## src/rtl/bram_ctrl_pkg.sv

```systemverilog
// Shared definitions for the BRAM request controller: FSM encodings and counter width.
package bram_ctrl_pkg;

   typedef enum logic [1:0] {
      IDLE  = 2'd0,
      ISSUE = 2'd1,
      CAPT  = 2'd2,
      RESP  = 2'd3
   } state_t;

   localparam int CNT_W = 16;

endpackage

```

## src/rtl/bram_req_ctrl.sv

```systemverilog
// Command/response front end for a registered-read single-port BRAM.
//
// state | meaning
// IDLE  | ready for a command; writes complete here at one per cycle
// ISSUE | read address presented, RAM samples it on the next edge
// CAPT  | RAM output valid, captured into rsp_rdata on the next edge
// RESP  | response held until the consumer accepts it
module bram_req_ctrl
   import bram_ctrl_pkg::*;
#(
   parameter int ADDR_WIDTH = 10,
   parameter int DATA_WIDTH = 8
) (
   input  logic                  clk,
   input  logic                  rst_n,
   input  logic                  cmd_valid,
   output logic                  cmd_ready,
   input  logic                  cmd_we,
   input  logic [ADDR_WIDTH-1:0] cmd_addr,
   input  logic [DATA_WIDTH-1:0] cmd_wdata,
   output logic                  rsp_valid,
   input  logic                  rsp_ready,
   output logic [DATA_WIDTH-1:0] rsp_rdata,
   output logic                  ram_we,
   output logic [ADDR_WIDTH-1:0] ram_addr,
   output logic [DATA_WIDTH-1:0] ram_din,
   input  logic [DATA_WIDTH-1:0] ram_dout,
   output logic                  busy,
   output logic [CNT_W-1:0]      wr_count,
   output logic [CNT_W-1:0]      rd_count
);

   state_t state_q;
   state_t state_d;
   logic   ready_en_q;
   logic   cmd_accept;
   logic   capture;
   logic   rsp_done;

   // ready_en_q keeps cmd_ready low until the first edge after reset release
   assign cmd_ready  = (state_q == IDLE) && ready_en_q;
   assign busy       = (state_q != IDLE);
   assign cmd_accept = cmd_valid && cmd_ready;

   always_ff @(posedge clk or negedge rst_n) begin
      if (!rst_n) begin
         state_q    <= IDLE;
         ready_en_q <= 1'b0;
      end else begin
         state_q    <= state_d;
         ready_en_q <= 1'b1;
      end
   end

   always_comb begin
      state_d  = state_q;
      capture  = 1'b0;
      rsp_done = 1'b0;
      case (state_q)
         IDLE: begin
            if (cmd_accept && !cmd_we) begin
               state_d = ISSUE;
            end
         end
         ISSUE: begin
            state_d = CAPT;
         end
         CAPT: begin
            capture = 1'b1;
            state_d = RESP;
         end
         RESP: begin
            if (rsp_ready) begin
               rsp_done = 1'b1;
               state_d  = IDLE;
            end
         end
         default: begin
            state_d = IDLE;
         end
      endcase
   end

   always_ff @(posedge clk or negedge rst_n) begin
      if (!rst_n) begin
         ram_we    <= 1'b0;
         ram_addr  <= '0;
         ram_din   <= '0;
         rsp_valid <= 1'b0;
         rsp_rdata <= '0;
         wr_count  <= '0;
         rd_count  <= '0;
      end else begin
         ram_we <= cmd_accept && cmd_we;
         if (cmd_accept) begin
            ram_addr <= cmd_addr;
            if (cmd_we) begin
               ram_din  <= cmd_wdata;
               wr_count <= wr_count + 1'b1;
            end else begin
               rd_count <= rd_count + 1'b1;
            end
         end
         if (capture) begin
            rsp_valid <= 1'b1;
            rsp_rdata <= ram_dout;
         end else if (rsp_done) begin
            rsp_valid <= 1'b0;
         end
      end
   end

endmodule

```

## config.mk

```make
export PLATFORM = ihp-sg13g2
export DESIGN_NAME = bram_req_ctrl
export DESIGN_NICKNAME = d
export VERILOG_FILES = /design/src/rtl/bram_ctrl_pkg.sv /design/src/rtl/bram_req_ctrl.sv
export SDC_FILE = /design/constraint.sdc
export NUM_CORES = 1
export LEC_CHECK = 0
export BUFFER_PORTS_ARGS = -buffer_cell sg13g2_buf_2
export CORE_MARGIN = 20
export CORE_UTILIZATION = 42
export CTS_CLUSTER_SIZE = 6
export DETAILED_ROUTE_END_ITERATION = 16
export GPL_TIMING_DRIVEN = 0
export HOLD_SLACK_MARGIN = 0.15
export PLACE_DENSITY_LB_ADDON = 0.15
export SLEW_MARGIN = 20
export SYNTH_ARGS = -nofsm -noshare
export SYNTH_HDL_FRONTEND = slang
export SYNTH_SLANG_ARGS = --single-unit
```

## constraint.sdc

```tcl
create_clock -name clk -period 2.6 [get_ports clk]
set_input_delay 0.39 -clock clk [delete_from_list [all_inputs] [get_ports clk]]
set_output_delay 0.39 -clock clk [all_outputs]
set_load 0.01 [all_outputs]
```

== Yosys cells after proc, flatten, opt, wreduce, memory -nomap -nowiden ==
Cells that the tools add are included.

* Bits in registers: 63
* Bits of input ports: 31
* Output and inout port bits: 62

* $add $sub $neg: 2
* Equality and inequality tests: 5
* Multiplexer cells: 8
* Bitwise logic cells: 1
* Reduce and logical (&&, ||, !) cells: 11

{| class="wikitable"
|+ Operator list
! operator !! number
|-
| 16-bit by 1-bit adder with 16-bit output, second input constant || 2
|-
| 2-bit one-hot mux with 4 select lines || 1
|-
| 2-bit AND reduction || 3
|-
| 1-bit two-way mux || 5
|-
| 2-bit == test, second input constant || 2
|-
| 1-bit logical AND || 4
|-
| 2-bit two-way mux || 2
|-
| 2-bit nonzero test || 2
|-
| 2-bit by 1-bit == test with 1-bit output, second input constant || 1
|-
| 2-bit logical NOT || 1
|-
| 2-bit by 1-bit inequality test with 1-bit output, second input constant || 1
|-
| 2-bit inequality test, second input constant || 1
|-
| 1-bit logical NOT || 1
|-
| 1-bit inverter || 1
|}

== Longest topological paths before layout ==
Gate-level depths: netlist of run 1.

* Word-level depth: 6
* Mapped depth: 6

== Worst setup path after synthesis of run 1 ==
Ideal clock, no wire load.

* Path type: input to register
* Start: in cmd_valid
* End: reg wr_count[11]
* Arrival time: 1,028 ps
* Required time: 2,476 ps
* Path slack: 1,448 ps
* Cell stages on the path: 5
* Buffers on the path: 1
* Cells stage by stage: nand2_1 or4_1 buf_4 nor3_2 xor2_1

* Word-level cells in the longest chain between the ends: 2

{| class="wikitable"
|+ RTL lines
! what !! RTL line !! source
|-
| start, declared || bram_req_ctrl.sv:16 || <nowiki>input logic cmd_valid,</nowiki>
|-
| 1-bit logical AND || bram_req_ctrl.sv:43 || <nowiki>assign cmd_accept = cmd_valid && cmd_ready;</nowiki>
|-
| 2-bit AND reduction (no source line) || n/a ||
|-
| end signal, assigned || bram_req_ctrl.sv:99 || <nowiki>wr_count <= wr_count + 1'b1;</nowiki>
|-
| end, declared || bram_req_ctrl.sv:29 || <nowiki>output logic [CNT_W-1:0] wr_count,</nowiki>
|}

Every way passes these cells.
A chain may end at the register's enable or synchronous reset.

== Worst setup path after layout of run 1 ==
* Start: reg state_q[1]
* End: reg ram_din[7]

* Word-level cells in the longest chain between the ends: 4

{| class="wikitable"
|+ RTL lines
! what !! RTL line !! source
|-
| start, declared || bram_req_ctrl.sv:33 || <nowiki>state_t state_q;</nowiki>
|-
| start signal, assigned || bram_req_ctrl.sv:50 || <nowiki>state_q <= state_d;</nowiki>
|-
| 2-bit logical NOT || bram_req_ctrl.sv:41 || <nowiki>assign cmd_ready = (state_q == IDLE) && ready_en_q;</nowiki>
|-
| 1-bit logical AND || bram_req_ctrl.sv:41 ||
|-
| 1-bit logical AND || bram_req_ctrl.sv:43 ||
|-
| 2-bit AND reduction (no source line) || n/a ||
|-
| end signal, assigned || bram_req_ctrl.sv:98 || <nowiki>ram_din <= cmd_wdata;</nowiki>
|-
| end, declared || bram_req_ctrl.sv:26 || <nowiki>output logic [DATA_WIDTH-1:0] ram_din,</nowiki>
|}

Every way passes these cells.

==> impl_metrics.tcl, run 1 <==
set metrics [dict create \
    final_nets 352 \
    root_buffer "buf_4" \
    drv_cap 0 \
    placement_rows 27 \
    reg2reg_depth 6 \
    grt_max_degree 17 \
    die-height_um 147 \
    metal3_length_um 4390 \
    fin_util_pct 56.5 \
    postSynthAreaPerCell_sq_um 24.6 \
    diodes 0 \
    grt_pass1_wl_um 13700 \
    fin_crit_sh_pct 52.6 \
    cts_resized 0 \
    top_layer_used "Metal4" \
    holdPathEnd "ram_din[5]" \
    whs_path_depth 2 \
    crit_fanout 8 \
    clock_skew_ns 0.00449 \
    syn_nets 225 \
    totalWireLength_um 8900 \
    r2r_end "ram_din[7]" \
    yosysUniqueCellTypes 24 \
    multi_input_area_sq_um 1550 \
    post-cts-setup-buffers 0 \
    regArea_sq_um 3090 \
    yosys-top-cells-count "dfrbpq_1, mux2_1, xnor2_1" \
    worstSetupPathType "reg2reg" \
    synth-simple-area-share_pct 11.9 \
    pin_count 93 \
    fp.dieW_um 147 \
    firstDrtPassIters 4 \
    setup_viol_count_final 0 \
    htree_levels 4 \
    crit_required_ns 2.81 \
    r2r_setup_slack_ns 1.23 \
    syn_area_sq_um 4770 \
    synth_comb_area_leader "simple AND/OR/NAND/NOR gates" \
    worstPathArrival_ns 1.58 \
    worstSetupStartpointType "flip-flop" \
    syn_to_final_growth_pct 28.3 \
    core_area_sq_um 10800 \
    synth_compound_gate_area_share_pct 0.533 \
    viasPerCell 5.56 \
    outcome "finished, violations left" \
    synthFlopType "dfrbpq_1" \
    grt-ovfl-total 0 \
    routabilityCongestion 0.548 \
    cp-end-kind "flip-flop" \
    drv_fanout 1 \
    synth_top_area_share_pct 64.7 \
    cts_tree "done" \
    routedWlPerCell_um 27.8 \
    finalSetupTns_ns 0 \
    drive_gt1_share_pct 37.8 \
    numCtsBuffers 17 \
    slew_headroom_pct 87.9 \
    track_usage_pct 5.96 \
    synth_area_leaders "dfrbpq_1, mux2_1, xnor2_1" \
    clkSinkCount 63 \
    synth_mux_area_share_pct 10.3 \
    hold_start "cmd_wdata[5]" \
    hold_viol 0 \
    p_per_area_nw_per_um2 493 \
    grt_pass1_vias 2101 \
    hold_path_class "in2reg" \
    min_period_ns 1.37 \
    fill_cells 581 \
    dr.first_iter.drc_count 40 \
    p_leak_nw 335 \
    dp_hpwl_um 7110 \
    yosysSeqAreaShare_pct 64.7 \
    start_util_pct 44.0 \
    yosysTopAreaCell "dfrbpq_1" \
    failed_checks "max-fanout violations" \
    worstReg2RegStart "state_q[1]" \
    ir_drop_mv 3.93 \
    dieArea_sq_um 21500 \
    n_tap_cell 0 \
    vias 1778 \
    yosys.cell_count.top_type "dfrbpq_1" \
    synth_seq_cells 63 \
    fmax_mhz 732 \
    antenna_found_initial 0 \
    clock_path_buffers 2 \
    ant_nets 0 \
    yosysWarnings 1 \
    metal2_length_um 4380 \
    dr_wl_metal4_um 133 \
    io_buffers 92 \
    final_max_slew_viol_count 0 \
    clk_latency_ns 0.33 \
    drc 0 \
    grt_setup_unrepaired "no" \
    ctsHoldBuffers 0 \
    worst_slew_pin_slew_ns 0.305 \
    path_clk_slew_ns 0.03 \
    syn_inst 194 \
    synthXorXnorAreaFrac_pct 9.74 \
]
-- per-stage QoR --
stage	power [mW]	setup WS [ns]	instances	hold slack, ns	instance area [sq um]
6_report	3.01	1.23	320	0.252	6120
5_1_grt	3.15	1.09	320	0.223	6120
4_1_cts	3.05	1.20	320	0.239	6120
3_5_place_dp	2.33	0.991	302	0.268	5720
3_3_place_gp	2.31	1.18	286	0.266	5600
2_1_floorplan	2.03	1.45	194	0.281	4770
-- power breakdown --
group,switching [mW],internal (mW)
sequential,0.102,1.67
combinational,0.221,0.309
clock,0.254,0.463
-- flip-flops by register name (all words and copies together) (netlist names) --
name        count
ready_en_q      1
ram_we          1
state_q         2
ram_din         8
rd_count       16
wr_count       16
ram_addr       10
rsp_valid       1
rsp_rdata       8
-- layout by cell type (no fill, tap or decap), types with 8 or more instances in the layout --
cell type	netlist	final
dfrbpq_1	63	63
inv_1	7	8
mux2_1	27	27
nand4_1	10	10
xor2_1	11	11
nand2_1	10	10
buf_1	3	19
nand3_1	8	8
buf_8	1	17
xnor2_1	21	21
buf_2	0	92
-- per-layer routing --
layer	track usage (%)	vias to the layer above
Metal1	-	969
Metal2	13.8	790
Metal3	10.5	19
Metal4	0	0
Metal5	0	-
-- cell type report --
cell class / count / area share (%)
clock inverter: 1 / 0.0890
clock buffer: 17 / 6.41
buffer: 7 / 1.45
inverter: 7 / 0.623
multi-input combinational: 116 / 25.3
timing repair buffer: 108 / 15.5
sequential: 63 / 50.5
tie: 1 / 0.119
-- how the worst max path moves through the flow --
stage                from           end  slack, ns  cells after the start
2_1_floorplan   cmd_valid  wr_count[11]       1.45                      5
3_3_place_gp        rst_n  rsp_rdata[4]       1.18                      1
3_5_place_dp    cmd_valid    ram_din[7]       0.99                      6
4_1_cts        state_q[1]    ram_din[6]       1.20                      6
5_1_grt        state_q[0]    ram_din[7]       1.09                      6
6_report       state_q[1]    ram_din[7]       1.23                      6
-- critical path, cell delays in order (launching register included) --
cell and delay (ns):
dfrbpq_1 0.21, or2_1 0.11, buf_4 0.09, nor3_1 0.25, buf_4 0.19, buf_1 0.20, mux2_1 0.20
-- cells by family (layout without fill, tap and decap cells) --
kind of cell           count (synthesis)  in the layout
AO/OA/AOI/OAI                          2              2
AND/OR/NAND/NOR                       55             55
other                                  1              1
buffers and inverters                 14            140
XOR/XNOR                              32             32
multiplexers                          27             27
flip-flops                            63             63
Note: power is estimated with default switching activity, not from simulation.
==> run 2, diff against run 1 <==
==> constraint.sdc (replaced) <==
create_clock -name clk -period 1.26 [get_ports clk]
set_input_delay 0.189 -clock clk [delete_from_list [all_inputs] [get_ports clk]]
set_output_delay 0.189 -clock clk [all_outputs]
set_load 0.01 [all_outputs]
==> impl_metrics.tcl, run 2 (synthesis results as in run 1) <==
set metrics [dict create \
    firstDrtPassIters 4 \
    crit_fanout 8 \
    clock_skew_ns 0.00273 \
    slowest_delay_ns 0.20 \
    worstPathArrival_ns 1.39 \
    setup_viol_count_final 0 \
    finalSetupTns_ns 0 \
    routabilityCongestion 0.548 \
    outcome "finished, violations left" \
    dp_hpwl_um 7110 \
    hold_viol 0 \
    grt_pass1_wl_um 14400 \
    placement_rows 27 \
    vias 1893 \
    syn_to_final_growth_pct 38.8 \
    failed_checks "max-fanout violations" \
    seq_power_share_pct 58.0 \
    fill_cells 535 \
    grt_setup_unrepaired "no" \
    grt_pass1_vias 2180 \
    hold_ws_ns 0.217 \
    numCtsBuffers 17 \
    cp-end-kind "flip-flop" \
    dr_wl_metal4_um 74 \
    clk_latency_ns 0.33 \
    top_regs "rd_count (16), wr_count (16), ram_addr (10)" \
    netSwitchingPower_mw 1.22 \
    dieArea_sq_um 21500 \
    htree_levels 4 \
    grt_max_degree 17 \
    worstSetupStartpointType "flip-flop" \
    p_per_area_nw_per_um2 953 \
    path_clk_slew_ns 0.03 \
    metal2_length_um 4930 \
    antenna_found_initial 0 \
    track_usage_pct 6.22 \
    fin_crit_sh_pct 93.5 \
    drv_cap 0 \
    clkPwrFrac_pct 23.6 \
    crit_chain "or2_1 > buf_4 > nor3_2 > buf_4 > buf_2 > mux2_1" \
    cp_slowest_cell "dfrbpq_1" \
    ant_nets 0 \
    slew_headroom_pct 88.0 \
    die-height_um 147 \
    clkSinkCount 63 \
    final_common_cell "buf_2" \
    swShare_pct 19.4 \
    root_buffer "buf_4" \
    viasPerCell 5.39 \
    ir_drop_mv 11.4 \
    final_max_slew_viol_count 0 \
    crit_required_ns 1.47 \
    metal3_length_um 4420 \
    drv_fanout 1 \
    core_area_sq_um 10800 \
    cpMostUsedCell "buf_4" \
    io_buffers 92 \
    final_cell_mix "buf_2, dfrbpq_1, dlygate4sd3_1" \
    dr.first_iter.drc_count 38 \
    drc 0 \
    start_util_pct 44.0 \
    p_leak_nw 316 \
    fp.dieW_um 147 \
    routedWlPerCell_um 26.8 \
    worst_slew_pin_slew_ns 0.302 \
    fmax_mhz 849 \
    diodes 0 \
    totalWireLength_um 9420 \
    grt-ovfl-total 0 \
    p_comb_share_pct 18.4 \
    hold_path_class "in2reg" \
    clock_path_buffers 2 \
    final_nets 383 \
    power.internal_mw 5.08 \
    n_tap_cell 0 \
    min_period_ns 1.18 \
    pin_count 93 \
    worstSetupPathType "reg2reg" \
    drive_gt1_share_pct 36.2 \
    cts_tree "done" \
]
run 2: final cells by class:
class                   instances  area [sq um]  share of cell area [%]
multi-input cells             116          1550                    23.5
clock inverters                 1          5.44                  0.0823
flip-flops and latches         63          3090                    46.7
tie cells                       1          7.26                   0.110
plain buffers                   7          88.9                    1.34
inverters                       7          38.1                   0.576
repair buffers                139          1440                    21.8
clock buffers                  17           392                    5.92
run 2: metrics by stage:
step | utilization, % | instance area (sq um) | instances | setup WS (ns) | total power, mW
after floorplan | - | 4770 | 194 | 0.204 | 4.19
after global placement | 51.8 | 5600 | 286 | 0.0361 | 4.77
after detailed placement | 52.8 | 5720 | 302 | -0.148 | 4.80
after CTS | 60.9 | 6600 | 349 | 0.000654 | 6.36
after global routing | 61.1 | 6620 | 351 | 0.00105 | 6.57
final | 61.1 | 6620 | 351 | 0.0818 | 6.31
run 2: path summary, 6_finish.rpt:
kind | startpoint | cells past startpoint | to | slack [ns]
min in group asynchronous | rst_n | 2 | rsp_rdata[6] | 0.23
worst max-delay path | state_q[0] | 6 | ram_din[7] | 0.08
worst min-delay path | cmd_valid | 4 | rd_count[4] | 0.22
worst max register to register | state_q[0] | 6 | ram_din[7] | 0.08
max in group asynchronous | rst_n | 4 | state_q[0] | 0.49
worst min register to register | wr_count[15] | 1 | wr_count[15] | 0.27
run 2: worst max-delay path, delay by kind of cell, from the launching register on:
family | cells | cell delay, ns
buffers and inverters | 3 | 0.39
flip-flops | 1 | 0.20
multiplexers | 1 | 0.18
AND/OR/NAND/NOR | 2 | 0.29
run 2: power by group through the flow:
stage / Clock [mW] / Sequential (mW) / Combinational [mW]
final: 1.49 / 3.66 / 1.16
after CTS: 1.52 / 3.66 / 1.18
after global routing: 1.60 / 3.70 / 1.27
after global placement: 0 / 3.67 / 1.10
after floorplan: 0 / 3.75 / 0.441
after detailed placement: 0 / 3.67 / 1.13
run 2: timing repair:
item                       in CTS  in global routing
setup buffers                   1                  2
pin swaps                       1                  2
hold buffers                   28                  0
resized for setup               4                  3
hold endpoints to repair       32                  0
setup endpoints to repair      20                 18
run 2: routing by layer:
layer   up-vias  GRT usage, %  share of wire, %
Metal5        -             0                 0
Metal4        0             0              0.79
Metal3       16          10.3                47
Metal2      844          15.1                52
Metal1     1033             -                 -
